File: src/rtl/usr_seq_ctrl_pkg.sv
// Shared definitions for the universal shift-register sequencer: mode codes
// understood by the driven shift register and the sequencer state encoding.
package usr_pkg;

  localparam logic [1:0] SHF_HOLD  = 2'b00;
  localparam logic [1:0] SHF_LEFT  = 2'b01;
  localparam logic [1:0] SHF_RIGHT = 2'b10;
  localparam logic [1:0] SHF_LOAD  = 2'b11;

  typedef enum logic [1:0] {
    IDLE  = 2'd0,
    LOAD  = 2'd1,
    SHIFT = 2'd2,
    DONE  = 2'd3
  } state_e;

endpackage

File: src/rtl/usr_seq_ctrl_if.sv
// Command handshake bundle for the shift-register sequencer: the producer
// uses the master modport, the sequencer uses the slave modport.
interface usr_seq_ctrl_if #(
  parameter int WIDTH = 4,
  parameter int CNT_W = 3
);

  logic             cmd_valid;
  logic             cmd_ready;
  logic [WIDTH-1:0] cmd_data;
  logic             cmd_dir;
  logic [CNT_W-1:0] cmd_len;

  modport master (
    output cmd_valid,
    output cmd_data,
    output cmd_dir,
    output cmd_len,
    input  cmd_ready
  );

  modport slave (
    input  cmd_valid,
    input  cmd_data,
    input  cmd_dir,
    input  cmd_len,
    output cmd_ready
  );

endinterface

File: src/rtl/usr_seq_ctrl.sv
// Sequencer driving a 4-bit universal shift register: one LOAD, then N shifts,
// then a done pulse. A shadow copy supplies the bit shifted out each cycle.
module usr_seq_ctrl
  import usr_pkg::*;
#(
  parameter int WIDTH = 4,
  parameter int CNT_W = 3
) (
  input  logic             clk,
  input  logic             rst_n,
  usr_seq_ctrl_if.slave    cmd,
  input  logic             hold,
  output logic [1:0]       shf,
  output logic [WIDTH-1:0] a,
  output logic             busy,
  output logic             done,
  output logic             ser_out,
  output logic             ser_valid
);

  localparam logic [CNT_W-1:0] LEN_MAX = CNT_W'(WIDTH);

  state_e           state_q,  state_d;
  logic [WIDTH-1:0] data_q,   data_d;
  logic             dir_q,    dir_d;
  logic [CNT_W-1:0] len_q,    len_d;
  logic [CNT_W-1:0] cnt_q,    cnt_d;
  logic [WIDTH-1:0] shadow_q, shadow_d;

  logic [CNT_W-1:0] len_clamped;

  assign len_clamped = (cmd.cmd_len > LEN_MAX) ? LEN_MAX : cmd.cmd_len;
  assign a           = data_q;

  always_ff @(posedge clk or negedge rst_n) begin
    if (!rst_n) begin
      state_q  <= IDLE;
      data_q   <= '0;
      dir_q    <= 1'b0;
      len_q    <= '0;
      cnt_q    <= '0;
      shadow_q <= '0;
    end else begin
      state_q  <= state_d;
      data_q   <= data_d;
      dir_q    <= dir_d;
      len_q    <= len_d;
      cnt_q    <= cnt_d;
      shadow_q <= shadow_d;
    end
  end

  always_comb begin
    state_d       = state_q;
    data_d        = data_q;
    dir_d         = dir_q;
    len_d         = len_q;
    cnt_d         = cnt_q;
    shadow_d      = shadow_q;
    shf           = SHF_HOLD;
    busy          = 1'b0;
    done          = 1'b0;
    ser_out       = 1'b0;
    ser_valid     = 1'b0;
    cmd.cmd_ready = 1'b0;

    unique case (state_q)
      IDLE: begin
        cmd.cmd_ready = 1'b1;
        if (cmd.cmd_valid) begin
          data_d  = cmd.cmd_data;
          dir_d   = cmd.cmd_dir;
          len_d   = len_clamped;
          state_d = LOAD;
        end
      end

      LOAD: begin
        shf      = SHF_LOAD;
        busy     = 1'b1;
        shadow_d = data_q;
        cnt_d    = len_q;
        state_d  = (len_q == '0) ? DONE : SHIFT;
      end

      SHIFT: begin
        busy = 1'b1;
        // While paused the driven register sees HOLD, so the shadow must freeze too.
        if (!hold) begin
          ser_valid = 1'b1;
          cnt_d     = cnt_q - CNT_W'(1);
          if (dir_q) begin
            shf      = SHF_RIGHT;
            ser_out  = shadow_q[0];
            shadow_d = {1'b0, shadow_q[WIDTH-1:1]};
          end else begin
            shf      = SHF_LEFT;
            ser_out  = shadow_q[WIDTH-1];
            shadow_d = {shadow_q[WIDTH-2:0], 1'b0};
          end
          if (cnt_q == CNT_W'(1)) begin
            state_d = DONE;
          end
        end
      end

      DONE: begin
        busy    = 1'b1;
        done    = 1'b1;
        state_d = IDLE;
      end

      default: state_d = IDLE;
    endcase
  end

endmodule

File: src/flat_wrapper.sv
// flat-port wrapper written by rule: the top's interface ports become plain ports
module usr_seq_ctrl_flat import usr_pkg::*;
#(
  parameter int WIDTH = 4,
  parameter int CNT_W = 3
)
  (clk, rst_n, hold, shf, a, busy, done, ser_out, ser_valid, cmd_cmd_valid, cmd_cmd_data, cmd_cmd_dir, cmd_cmd_len, cmd_cmd_ready);
  usr_seq_ctrl_if #(.WIDTH(WIDTH), .CNT_W(CNT_W)) cmd_i ();
  input  logic clk;
  input  logic rst_n;
  input  logic hold;
  output logic [1:0] shf;
  output logic [WIDTH-1:0] a;
  output logic busy;
  output logic done;
  output logic ser_out;
  output logic ser_valid;
  input wire logic [$bits(cmd_i.cmd_valid)-1:0] cmd_cmd_valid;
  input wire logic [$bits(cmd_i.cmd_data)-1:0] cmd_cmd_data;
  input wire logic [$bits(cmd_i.cmd_dir)-1:0] cmd_cmd_dir;
  input wire logic [$bits(cmd_i.cmd_len)-1:0] cmd_cmd_len;
  output wire logic [$bits(cmd_i.cmd_ready)-1:0] cmd_cmd_ready;
  assign cmd_i.cmd_valid = cmd_cmd_valid;
  assign cmd_i.cmd_data = cmd_cmd_data;
  assign cmd_i.cmd_dir = cmd_cmd_dir;
  assign cmd_i.cmd_len = cmd_cmd_len;
  assign cmd_cmd_ready = cmd_i.cmd_ready;
  usr_seq_ctrl #(.WIDTH(WIDTH), .CNT_W(CNT_W)) u_core (.clk(clk), .rst_n(rst_n), .cmd(cmd_i), .hold(hold), .shf(shf), .a(a), .busy(busy), .done(done), .ser_out(ser_out), .ser_valid(ser_valid));
endmodule
File: config.mk
export PLATFORM = ihp-sg13g2
export DESIGN_NAME = usr_seq_ctrl_flat
export DESIGN_NICKNAME = d
export VERILOG_FILES = /design/src/rtl/usr_seq_ctrl_pkg.sv /design/src/rtl/usr_seq_ctrl_if.sv /design/src/rtl/usr_seq_ctrl.sv /design/src/flat_wrapper.sv
export SDC_FILE = /design/constraint.sdc
export NUM_CORES = 1
export LEC_CHECK = 0
export ABC_AREA = 1
export BUFFER_PORTS_ARGS = -buffer_cell sg13g2_buf_2
export CORE_UTILIZATION = 29
export DETAILED_ROUTE_END_ITERATION = 10
export GPL_ROUTABILITY_DRIVEN = 0
export PLACE_DENSITY = 0.54
export SKIP_CTS_REPAIR_TIMING = 1
export SLEW_MARGIN = 20
export SYNTH_ARGS = -nofsm -noshare
export SYNTH_HDL_FRONTEND = slang
export SYNTH_SLANG_ARGS = --single-unit
File: constraint.sdc
create_clock -name clk -period 1.2 [get_ports clk]
set_input_delay 0.06 -clock clk [delete_from_list [all_inputs] [get_ports clk]]
set_output_delay 0.06 -clock clk [all_outputs]
set_load 0.01 [all_outputs]
* Word-level counts from Yosys, hierarchy flattened
Cells that the tools add are included.
Operators by class: $add $sub $neg 1, multiply operators 0, divide/modulo/power cells 0, magnitude comparators 1, equal/unequal tests 7, shifts and indexed selects 0, muxes and demuxes 22, bitwise operators 0, reduce and logical (&&, ||, !) cells 7
Operators with widths (number):
- $mux W2 | 5
- $mux W1 | 9
- $mux W4 | 2
- $pmux W2 S4 | 1
- $pmux W4 S2 | 1
- $mux W3 | 2
- $pmux W3 S2 | 1
- $eq A2 B2 Y1 const B | 2
- $ne A2 B2 Y1 const B | 2
- $pmux W2 S2 | 1
- $reduce_and A2 Y1 | 2
- $eq A3 B1 Y1 const B | 1
- $gt A3 B3 Y1 const B | 1
- $logic_not A3 Y1 | 1
- $reduce_and A3 Y1 | 1
- $reduce_or A3 Y1 | 1
- $sub A3 B1 Y3 const B | 1
- $eq A2 B1 Y1 const B | 1
- $logic_not A2 Y1 | 1
- $ne A2 B1 Y1 const B | 1
- $reduce_bool A2 Y1 | 1
Word-level totals: flip-flop bits (word level) 17, latch bits 0, memory bits (writable) 0, bits in read-only memories 0, input port bits 12, output and inout port bits 11, logic and storage cells 44, memories 0

* Longest topological paths before layout
Gate-level depths: netlist of run 1.
depth after elaboration 4, depth in mapped cells 7, depth with buffers taken out 7

* Least setup slack after synthesis of run 1
Ideal clock, no wire load.
path kind flip-flop to flip-flop, start register u_core.state_q[1], end register u_core.cnt_q[0], setup time 0.124 ns, data arrival time 0.661 ns, required time 1.076 ns, slack 0.415 ns, cell stages (with the launch flop) 7, path buffers 0, period minus slack after synthesis 0.785 ns, cells stage by stage dfrbpq_1 inv_4 nor2_2 nand2b_2 nand2_2 nor2_1 a21oi_1
Between the ends: cells in the longest elaborated chain, start to end 3, elaborated cells between the ends (all ways) 6, classes of those cells 3 x eq/ne; 1 x mux; 2 x reduce/logical
Ends and longest elaborated chain:
- from (decl) | line usr_seq_ctrl.sv:23 | state_e state_q, state_d;
- from (signal assigned) | line usr_seq_ctrl.sv:44 | state_q <= state_d;
- $eq A2 B2 Y1 / $eq A2 B1 Y1 (equally long branches) | line usr_seq_ctrl.sv:67 | unique case (state_q)
- $ne A2 B2 Y1 (no line) / $reduce_bool A2 Y1 (equally long branches)
- $reduce_and A2 Y1 (no line)
- to (signal assigned) | line usr_seq_ctrl.sv:48 | cnt_q <= cnt_d;
- to (decl) | line usr_seq_ctrl.sv:27 | logic [CNT_W-1:0] cnt_q, cnt_d;
Several ways; a longest one is shown, not always the timed one. A chain may end at the register's enable or synchronous reset.

* Worst setup path after layout of run 1
start register u_core.state_q[1], end output port shf[1]
Between the ends: cells in the longest elaborated chain, start to end 2, elaborated cells between the ends (all ways) 3, classes of those cells 2 x eq/ne; 1 x mux
Ends and longest elaborated chain:
- $eq A2 B2 Y1 / $eq A2 B1 Y1 (equally long branches) | line usr_seq_ctrl.sv:67
- $pmux W2 S2 * | line usr_seq_ctrl.sv:67
- to (decl) | line flat_wrapper.sv:12 | output logic [1:0] shf;
Every way passes the cells marked *; elsewhere a longest branch is shown, timed or not.

==> metrics.csv, run 1 <==
stage,metric,value,unit
status,status,"complete, no violations",
sta,Final Cycle Share,76.8,%
worst_setup_path,crit path cell chain,"inv_4, nor2_2, nand2b_2, o21ai_1, buf_2",
detailed_routing,Routed Antenna Nets,0,
sta,fin worst setup slack,278,ps
floorplanning,starting density of the core,30.5,%
synthesis,post-synthesis cell count,113,
worst_setup_path,CP Class,reg -> out,
floorplanning,# Taps,0,
worst_setup_path,WP data arrival,860,ps
synthesis,XOR/XNOR Fraction of Synth Area,0.884,%
sta,RSZ-0062 raised after global routing,false,
worst_setup_path,CP startpoint kind,flop,
global_routing,pin count of the biggest net entering global routing,9,
cts,CTS Buf Count,5,
floorplanning,num ports,23,
cts,worst skew pair latency,190,ps
synthesis,top-count cell post-synth,nand2_1,
place,Post-Place Worst Slack,296,ps
global_routing,GRT Resource Usage Total,3.68,%
sta,Worst-Margin Slew,231,ps
synthesis,Most used DFF post-synth,dfrbpq_1,
synthesis,Post-Syn Nets,125,
cts,"CTS clk-pin slew, worst paths",40,ps
sta,post-layout min period,922,ps
synthesis,#FFs+latches synth,17,
worst_setup_path,Worst path slowest cell,dfrbpq_1,
synthesis,top-area cell type share of the netlist area,50.7,%
floorplanning,die height,110,µm
place,Final HPWL DP,2.38,mm
detailed_routing,WL per Instance,19.5,µm
cts,CTS tree,built,
sta,"Setup violations, final",0,
global_routing,first-pass GRT wire length,4.87,mm
floorplanning,die area,0.0122,mm²
cells_and_area,# diodes,0,
cells_and_area,Final nets,159,
worst_setup_path,Worst Path Required,1140,ps
detailed_routing,WL final,2.88,mm
cts,clk sinks,17,
synthesis,simple logic cell fraction of the synthesized area,32.3,%
detailed_routing,Residual DRC,0,
min_path,class of the worst hold path,in -> reg,
sta,Slew Limit Fails,0,
synthesis,synth cell count leaders,"nand2_1, dfrbpq_1, nor2_1, inv_1, a21oi_1",
sta,Setup Skew,5.05,ps
cells_and_area,area grow syn2layout,19.8,%
synthesis,Synth Warn #,1,
global_routing,initial antenna violation count,0,
detailed_routing,drt via density,5.25,
detailed_routing,total number of vias,777,
detailed_routing,DRT iter0 DRCs,44,
global_routing,Congestion Overflow GR,0,
worst_setup_path,Max stage delay on crit path,250,ps
detailed_routing,DR pass1 iterations,4,
synthesis,Compound-Gate Fraction of Synth Area,7.73,%
worst_setup_path,crit end category,primary output,
synthesis,Yosys cell types,17,
floorplanning,core area,0.00538,mm²
sta,max-fanout violation count,0,
flow_run,max-cap viol count,0,
sta,Max transition margin,90.8,%
cells_and_area,share of layout cells above drive strength 1,24.3,%
cts,Root Driver,buf_4,
power_and_ir_drop,PD cells,1250,mW/mm²
synthesis,largest area contributor in the netlist,dfrbpq_1,
cells_and_area,fill count,366,
sta,final hold vios,0,
worst_setup_path,crit-path max FO,5,
synthesis,"top cells by area, synth","dfrbpq_1, nand2_1, nor2_1",
place,PortBufs,22,
floorplanning,Row Count,19,
synthesis,largest family of logic cells by synthesized area,simple AND/OR/NAND/NOR gates,
synthesis,register area share after synthesis,50.7,%
power_and_ir_drop,Lkg Pwr,221,nW
cts,CTS max path bufs,2,
sta,setup tns final,0,ps
synthesis,cell area after synthesis,0.00164,mm²
power_and_ir_drop,VDD IR-drop max,12.4,mV
synthesis,mux cell area share after synthesis,4.42,%
sta,Fmax,1.08,GHz
synthesis,average size of a mapped cell,14.5,µm²
floorplanning,Horiz. Die Dim,110,µm
global_routing,vias in the first global route,808,
cts,H-Tree Level Count,2,
-- layout make-up --
class                   count  area (µm²)  share of cell area [%]
flip-flops and latches     17         833                    42.3
multi-input cells          85         744                    37.8
repair buffers             27         236                    12.0
inverters                  11        65.3                    3.32
clock buffers               5        72.6                    3.69
clock inverters             3        16.3                   0.830
-- registers in the layout, indices dropped and copies added, names as in the netlist --
| register | cells |
|---|---|
| u_core.dir_q | 1 |
| u_core.cnt_q | 3 |
| u_core.shadow_q | 4 |
| u_core.a | 4 |
| u_core.state_q | 2 |
| u_core.len_q | 3 |
-- worst paths after layout --
path	to	slack, ps	depth (start not counted)	from
worst max-delay path	shf[1]	280	5	u_core.state_q[1]
worst min-delay path	u_core.len_q[1]	40	3	cmd_cmd_len[1]
worst max register to register	u_core.a[3]	300	4	u_core.state_q[0]
worst min register to register	u_core.len_q[2]	310	2	u_core.len_q[2]
max in group asynchronous	u_core.a[0]	860	2	rst_n
min in group asynchronous	u_core.dir_q	50	1	rst_n
-- cells by family (layout without fill, tap and decap cells) --
logic type / count (synthesis) / count (layout)
and+or+nand+nor: 66 / 66
DFF: 17 / 17
AOI/OAI and AO/OA: 14 / 14
buffers and inverters: 11 / 46
muxes: 4 / 4
xor gates and xnor gates: 1 / 1
-- power by group --
group          switching, mW  internal [mW]
registers              0.166           1.14
clock network          0.133          0.160
logic                  0.468          0.383
total                  0.767           1.69
-- cells in the final DEF (no fill, tap or decap) --
cell	n
inv_4	1
nand2_2	3
nand2_1	40
nor3_1	1
nand3_1	3
nand2b_2	1
buf_4	5
o21ai_1	6
nor2_2	3
mux2_1	4
dfrbpq_1	17
buf_1	5
nor2b_1	2
xnor2_1	1
nand2b_1	1
inv_1	13
a21oi_1	8
buf_2	22
nor3_2	1
nor2_1	11
-- critical path, delay by kind of cell (launching register included) --
family / cells / cell delay, ps
buffers and inverters: 2 / 170
AO/OA/AOI/OAI: 1 / 120
flip-flops: 1 / 250
AND/OR/NAND/NOR: 2 / 130
-- layer usage --
metal   routed length [µm]  GRT usage (%)  part of all wire (%)
Metal5                   0              0                     0
Metal4                  73              0                   2.5
Metal3                1190           5.63                    41
Metal2                1620           9.62                    56
-- through the flow --
| step | cell area [µm²] | cells | utilization [%] | power (mW) | hold slack [ps] |
|---|---|---|---|---|---|
| CTS | 1970 | 148 | 36.6 | 2.48 | 34.6 |
| floorplan | 1640 | 113 | - | 1.86 | 157 |
| finish | 1970 | 148 | 36.6 | 2.45 | 43.6 |
| global route | 1970 | 148 | 36.6 | 2.65 | 34.0 |
| global placement | 1880 | 140 | 34.9 | 2.18 | 227 |
| detailed placement | 1880 | 140 | 34.9 | 2.18 | 232 |
Note: power is estimated with default switching activity, not from simulation.
==> run 2, diff against run 1 <==
- PLACE_DENSITY: 0.54 -> 0.56
- clock period: 1.2 -> 0.8 ns (I/O delays scaled with it)
==> run 2 against run 1 <==
  * Combinational power grew 100%
  * Register-to-register slack lost 380 ps
  * Die area is the same
  * Non-clock buffer count grew 13
  * Clock skew shrank 3.0 ps
  * Count of clock-buffer cells in the layout is the same
  * The run now ends with setup timing unresolved
==> metrics.csv, run 2 (synthesized netlist as in run 1, its figures left out) <==
stage,metric,value,unit
global_routing,first-pass GRT wire length,5.02,mm
detailed_routing,drt via density,5.28,
cells_and_area,"Design Area, Final",0.00218,mm²
cells_and_area,share of layout cells above drive strength 1,37.9,%
power_and_ir_drop,combinational power share,41.3,%
cts,clk sinks,17,
sta,max-fanout violation count,0,
sta,Fmax,1.08,GHz
power_and_ir_drop,internal power,2.81,mW
place,Area after DPL,0.00194,mm²
detailed_routing,DRT Metal2 WL,2.01,mm
place,PortBufs,22,
global_routing,vias in the first global route,814,
power_and_ir_drop,VDD IR-drop max,15.6,mV
flow_run,max-cap viol count,0,
floorplanning,die height,110,µm
cells_and_area,area grow syn2layout,32.9,%
detailed_routing,WL per Instance,20.7,µm
status,status,"complete, but fails checks",
sta,fin worst setup slack,-127,ps
min_path,Hold Crit Depth,3,
worst_setup_path,crit end category,primary output,
cells_and_area,most frequent cells in the layout,"nand2_1, buf_2, dfrbpq_1",
cts,H-Tree Level Count,2,
global_routing,Congestion Overflow GR,0,
cells_and_area,Final nets,172,
sta,Max transition margin,93.8,%
status,failing checks,setup timing,
sta,setup tns final,-636,ps
cells_and_area,"most common cell after layout, fill and taps aside",nand2_1,
min_path,class of the worst hold path,in -> reg,
global_routing,GRT Resource Usage Total,3.78,%
worst_setup_path,r2r worst-path depth,8,
global_routing,initial antenna violation count,0,
power_and_ir_drop,Lkg Pwr,210,nW
cts,CTS max path bufs,2,
cells_and_area,final core utilization,40.6,%
detailed_routing,Metal4 Wirelength,68,µm
floorplanning,Row Count,19,
floorplanning,# Taps,0,
detailed_routing,DRT iter0 DRCs,50,
place,Final HPWL DP,2.50,mm
power_and_ir_drop,Sw Pwr,1.34,mW
power_and_ir_drop,clock power share,10.8,%
sta,Worst-Margin Slew,155,ps
sta,Slew Limit Fails,0,
worst_setup_path,crit-path max FO,5,
sta,Setup Skew,2.04,ps
power_and_ir_drop,Sequential Power Share,47.8,%
cells_and_area,fill count,353,
power_and_ir_drop,total power,4.15,mW
floorplanning,Horiz. Die Dim,110,µm
power_and_ir_drop,PD cells,1900,mW/mm²
detailed_routing,Metal3 wire len,1.26,mm
floorplanning,die area,0.0122,mm²
worst_setup_path,Worst Path Required,760,ps
cells_and_area,# diodes,0,
detailed_routing,WL final,3.33,mm
detailed_routing,Residual DRC,0,
floorplanning,num ports,23,
global_routing,pin count of the biggest net entering global routing,9,
cts,Root Driver,buf_4,
worst_setup_path,WP data arrival,890,ps
sta,Final Cycle Share,116,%
place,placed cell count,147,
sta,RSZ-0062 raised after global routing,true,
worst_setup_path,CP startpoint kind,flop,
floorplanning,core area,0.00538,mm²
cts,worst skew pair latency,190,ps
cells_and_area,fin cells,161,
floorplanning,starting density of the core,30.5,%
detailed_routing,DR pass1 iterations,5,
detailed_routing,total number of vias,850,
sta,final hold vios,0,
sta,"Setup violations, final",9,
worst_setup_path,CP Class,reg -> out,
cts,CTS tree,built,
cts,CTS Buf Count,5,
sta,post-layout min period,927,ps
detailed_routing,Routed Antenna Nets,0,
power_and_ir_drop,switch share,32.2,%
cts,"CTS clk-pin slew, worst paths",40,ps
-- run 2: cell count changes in the layout (fill, tap and decap cells not counted), moves of 2 or more --
cell	previous run	this run
a21oi_2	0	3
buf_2	22	28
buf_1	5	8
dfrbpq_1	17	15
nand2_2	3	10
buf_8	0	3
a21oi_1	8	5
nand2_1	40	33
dfrbpq_2	0	2
-- run 2: worst max-delay path: stages, from the launching register on --
cell and delay (ps):
dfrbpq_2 220, inv_4 40, nor3_2 100, buf_2 130
nand3_1 70, nand2_1 50, buf_2 80
-- run 2: cell type report --
class / count / area (µm²) / area share [%]
repair buffers: 40 / 397 / 18.2
flip-flops and latches: 17 / 836 / 38.3
inverters: 11 / 67.1 / 3.08
clock inverters: 3 / 16.3 / 0.748
multi-input cells: 85 / 793 / 36.3
clock buffers: 5 / 72.6 / 3.33
-- run 2: through the flow --
step / worst slack, ps / hold slack [ps]
after detailed placement: -21.4 / 212
after CTS: -178 / 14.7
after floorplan: 15.0 / 118
after global placement: -29.7 / 206
final: -127 / 16.2
after global routing: -191 / 27.9
-- run 2: path summary, 6_finish.rpt --
path	start	end	slack [ps]
hold / removal	cmd_cmd_len[0]	u_core.len_q[0]	20
min in group asynchronous	rst_n	u_core.a[0]	40
hold reg to reg	u_core.len_q[2]	u_core.len_q[2]	310
max in group asynchronous	rst_n	u_core.cnt_q[2]	560
setup reg to reg	u_core.state_q[1]	u_core.cnt_q[1]	-80
setup / recovery	u_core.state_q[1]	ser_out	-130
-- run 2: power groups by stage --
| stage | sequential [mW] | clock (mW) | combinational [mW] |
|---|---|---|---|
| 2_1_floorplan | 1.93 | 0 | 0.859 |
| 3_3_place_gp | 1.97 | 0 | 1.36 |
| 3_5_place_dp | 1.99 | 0 | 1.39 |
| 4_1_cts | 1.97 | 0.461 | 1.40 |
| 5_1_grt | 2.03 | 0.501 | 1.92 |
| 6_report | 1.98 | 0.448 | 1.72 |
-- run 2: routing by layer --
metal | vias up | global-route usage (%) | share of wire [%]
Metal1 | 464 | - | -
Metal2 | 372 | 10.2 | 60
Metal3 | 14 | 5.54 | 38
Metal4 | 0 | 0 | 2.0
Metal5 | - | 0 | 0
==> run 3, diff against run 2 <==
- ABC_AREA: 1 -> not set
- SLEW_MARGIN: 20 -> not set
==> run 3 against run 2 <==
  * The run still ends with setup timing unresolved
  * Combinational power about the same
  * Core utilization is 1.2 points lower
  * Register-to-register slack got worse by 40 ps
  * Sequential share of layout area increased by 0.45 points
  * Global-route usage rose by 0.088 points
  * Area after synthesis grew 4.3%
  * Hold slack better by 10 ps
  * Cell count shrank 16%
  * Largest cell class unchanged
  * Highest routed layer unchanged
==> metrics.csv, run 3 <==
stage,metric,value,unit
status,status,"complete, but fails checks",
status,failing checks,setup timing,
power_and_ir_drop,combinational power share,41.8,%
floorplanning,starting density of the core,31.2,%
detailed_routing,Residual DRC,0,
power_and_ir_drop,switch share,27.7,%
power_and_ir_drop,Sequential Power Share,47.6,%
cts,clk sinks,17,
cts,Root Driver,buf_4,
sta,"Setup violations, final",20,
synthesis,Most used DFF post-synth,dfrbpq_1,
cts,CTS Buf Count,5,
global_routing,vias in the first global route,809,
cts,CTS tree,built,
floorplanning,Horiz. Die Dim,112,µm
detailed_routing,Routed Antenna Nets,0,
global_routing,Congestion Overflow GR,0,
cells_and_area,multi-input logic area,793,µm²
sta,Slew Limit Fails,0,
synthesis,average size of a mapped cell,18.4,µm²
cells_and_area,"Design Area, Final",0.00216,mm²
detailed_routing,WL final,3.29,mm
detailed_routing,WL per Instance,24.2,µm
global_routing,initial antenna violation count,0,
worst_setup_path,CP Class,reg -> reg,
floorplanning,die area,0.0125,mm²
floorplanning,core area,0.00548,mm²
synthesis,top-area cell type share of the netlist area,48.6,%
floorplanning,num ports,23,
detailed_routing,DRT Metal2 WL,1.81,mm
cells_and_area,most frequent cells in the layout,"buf_2, mux2_1, dfrbpq_1",
floorplanning,die height,112,µm
cells_and_area,FF/Latch Area,836,µm²
power_and_ir_drop,Sw Pwr,1.16,mW
detailed_routing,DR pass1 iterations,4,
detailed_routing,DRT iter0 DRCs,56,
synthesis,post-synthesis cell count,93,
cells_and_area,area grow syn2layout,26.0,%
cts,worst skew pair latency,190,ps
synthesis,largest area contributor in the netlist,dfrbpq_1,
global_routing,pin count of the biggest net entering global routing,9,
sta,RSZ-0062 raised after global routing,true,
cells_and_area,fill count,353,
sta,Setup Skew,1.84,ps
sta,Fmax,1.09,GHz
global_routing,GRT Resource Usage Total,3.86,%
power_and_ir_drop,clock power share,10.7,%
synthesis,#FFs+latches synth,17,
power_and_ir_drop,Lkg Pwr,220,nW
sta,setup tns final,-942,ps
worst_setup_path,CP startpoint kind,flop,
worst_setup_path,crit-path max FO,4,
global_routing,first-pass GRT wire length,5.23,mm
synthesis,Yosys cell types,23,
place,Area after DPL,0.00197,mm²
synthesis,register area share after synthesis,48.6,%
cells_and_area,# diodes,0,
flow_run,max-cap viol count,0,
floorplanning,# Taps,0,
power_and_ir_drop,PD cells,1940,mW/mm²
place,Final HPWL DP,2.53,mm
cells_and_area,Final nets,147,
detailed_routing,Metal3 wire len,1.45,mm
cells_and_area,"most common cell after layout, fill and taps aside",buf_2,
synthesis,Synth Warn #,1,
power_and_ir_drop,internal power,3.02,mW
synthesis,cell area after synthesis,0.00171,mm²
cts,H-Tree Level Count,2,
worst_setup_path,WP data arrival,990,ps
cts,"CTS clk-pin slew, worst paths",40,ps
detailed_routing,drt via density,5.73,
worst_setup_path,R2R Setup Slk,-120,ps
cells_and_area,final core utilization,39.4,%
synthesis,top-count cell post-synth,mux2_1,
detailed_routing,Metal4 Wirelength,20,µm
sta,final hold vios,0,
cts,CTS max path bufs,2,
sta,Max transition margin,90.5,%
worst_setup_path,crit end category,flop,
worst_setup_path,Worst Path Required,870,ps
sta,post-layout min period,919,ps
power_and_ir_drop,VDD IR-drop max,9.71,mV
floorplanning,Row Count,19,
sta,Final Cycle Share,115,%
detailed_routing,total number of vias,779,
synthesis,Post-Syn Nets,105,
sta,max-fanout violation count,0,
min_path,class of the worst hold path,in -> async,
cells_and_area,share of layout cells above drive strength 1,33.1,%
sta,Worst-Margin Slew,237,ps
detailed_routing,Top Layer Used,Metal4,
sta,Hold Worst Slack,26.7,ps
place,PortBufs,22,
sta,fin worst setup slack,-119,ps
synthesis,synth cell count leaders,"mux2_1, dfrbpq_1, o21ai_1, nor2_1, nor2b_1",
synthesis,"top cells by area, synth","dfrbpq_1, mux2_1, o21ai_1",
## run 3: changes by cell type after synthesis, sizes merged, moves of 2 or more
cell,before,now
inv,11,4
nand2,43,6
a22oi,0,2
a21oi,8,3
o21ai,6,9
buf,0,6
nor2,14,7
and2,0,3
nor2b,2,6
nor3,2,0
mux2,4,20
## run 3: worst paths after layout
path | to | cells past startpoint | startpoint
worst min-delay path | u_core.a[1] | 1 | rst_n
worst max register to register | u_core.cnt_q[2] | 7 | u_core.state_q[1]
worst min register to register | u_core.len_q[1] | 1 | u_core.len_q[1]
max in group asynchronous | u_core.shadow_q[1] | 2 | rst_n
min in group clk | u_core.a[0] | 2 | cmd_cmd_data[0]
worst max-delay path | u_core.cnt_q[2] | 7 | u_core.state_q[1]
## run 3: stage by stage
step	setup slack, ps	power [mW]	instances
after floorplan	-43.6	3.12	93
after detailed placement	-15.8	3.59	124
after global routing	-178	4.45	136
after global placement	1.26	3.57	124
after CTS	-202	4.05	132
final	-119	4.18	136
## run 3: final cells by class
cell class | count | share of cell area [%]
flip-flops and latches | 17 | 38.8
multi-input cells | 66 | 36.8
repair buffers | 41 | 19.2
clock buffers | 5 | 3.36
inverters | 4 | 1.18
clock inverters | 3 | 0.757
## run 3: layer usage
metal | GRT usage [%] | vias up
Metal5 | 0 | -
Metal4 | 0 | 0
Metal3 | 5.71 | 6
Metal2 | 10.3 | 356
Metal1 | - | 417
## run 3: critical path, cell delays in order, from the launching register on
cell and delay [ps]:
dfrbpq_2 190, nor2b_2 120, buf_8 80, buf_1 70, buf_2 100, buf_8 80
a21o_1 100, nand3_1 60
## run 3: cell families after synthesis
| logic type | Yosys count | share of synthesized area [%] |
|---|---|---|
| XOR/XNOR | 2 | 1.69 |
| buffers and inverters | 10 | 5.83 |
| flip-flops | 17 | 48.6 |
| AND/OR/NAND/NOR | 29 | 14.3 |
| multiplexers | 20 | 21.2 |
| AO/OA/AOI/OAI | 15 | 8.36 |
## run 3: power by group through the flow
stage | registers (mW) | clock network (mW) | logic (mW)
detailed placement | 2.00 | 0 | 1.60
CTS | 1.98 | 0.459 | 1.61
floorplan | 1.92 | 0 | 1.20
global placement | 1.99 | 0 | 1.58
finish | 1.99 | 0.446 | 1.75
global route | 2.04 | 0.502 | 1.90
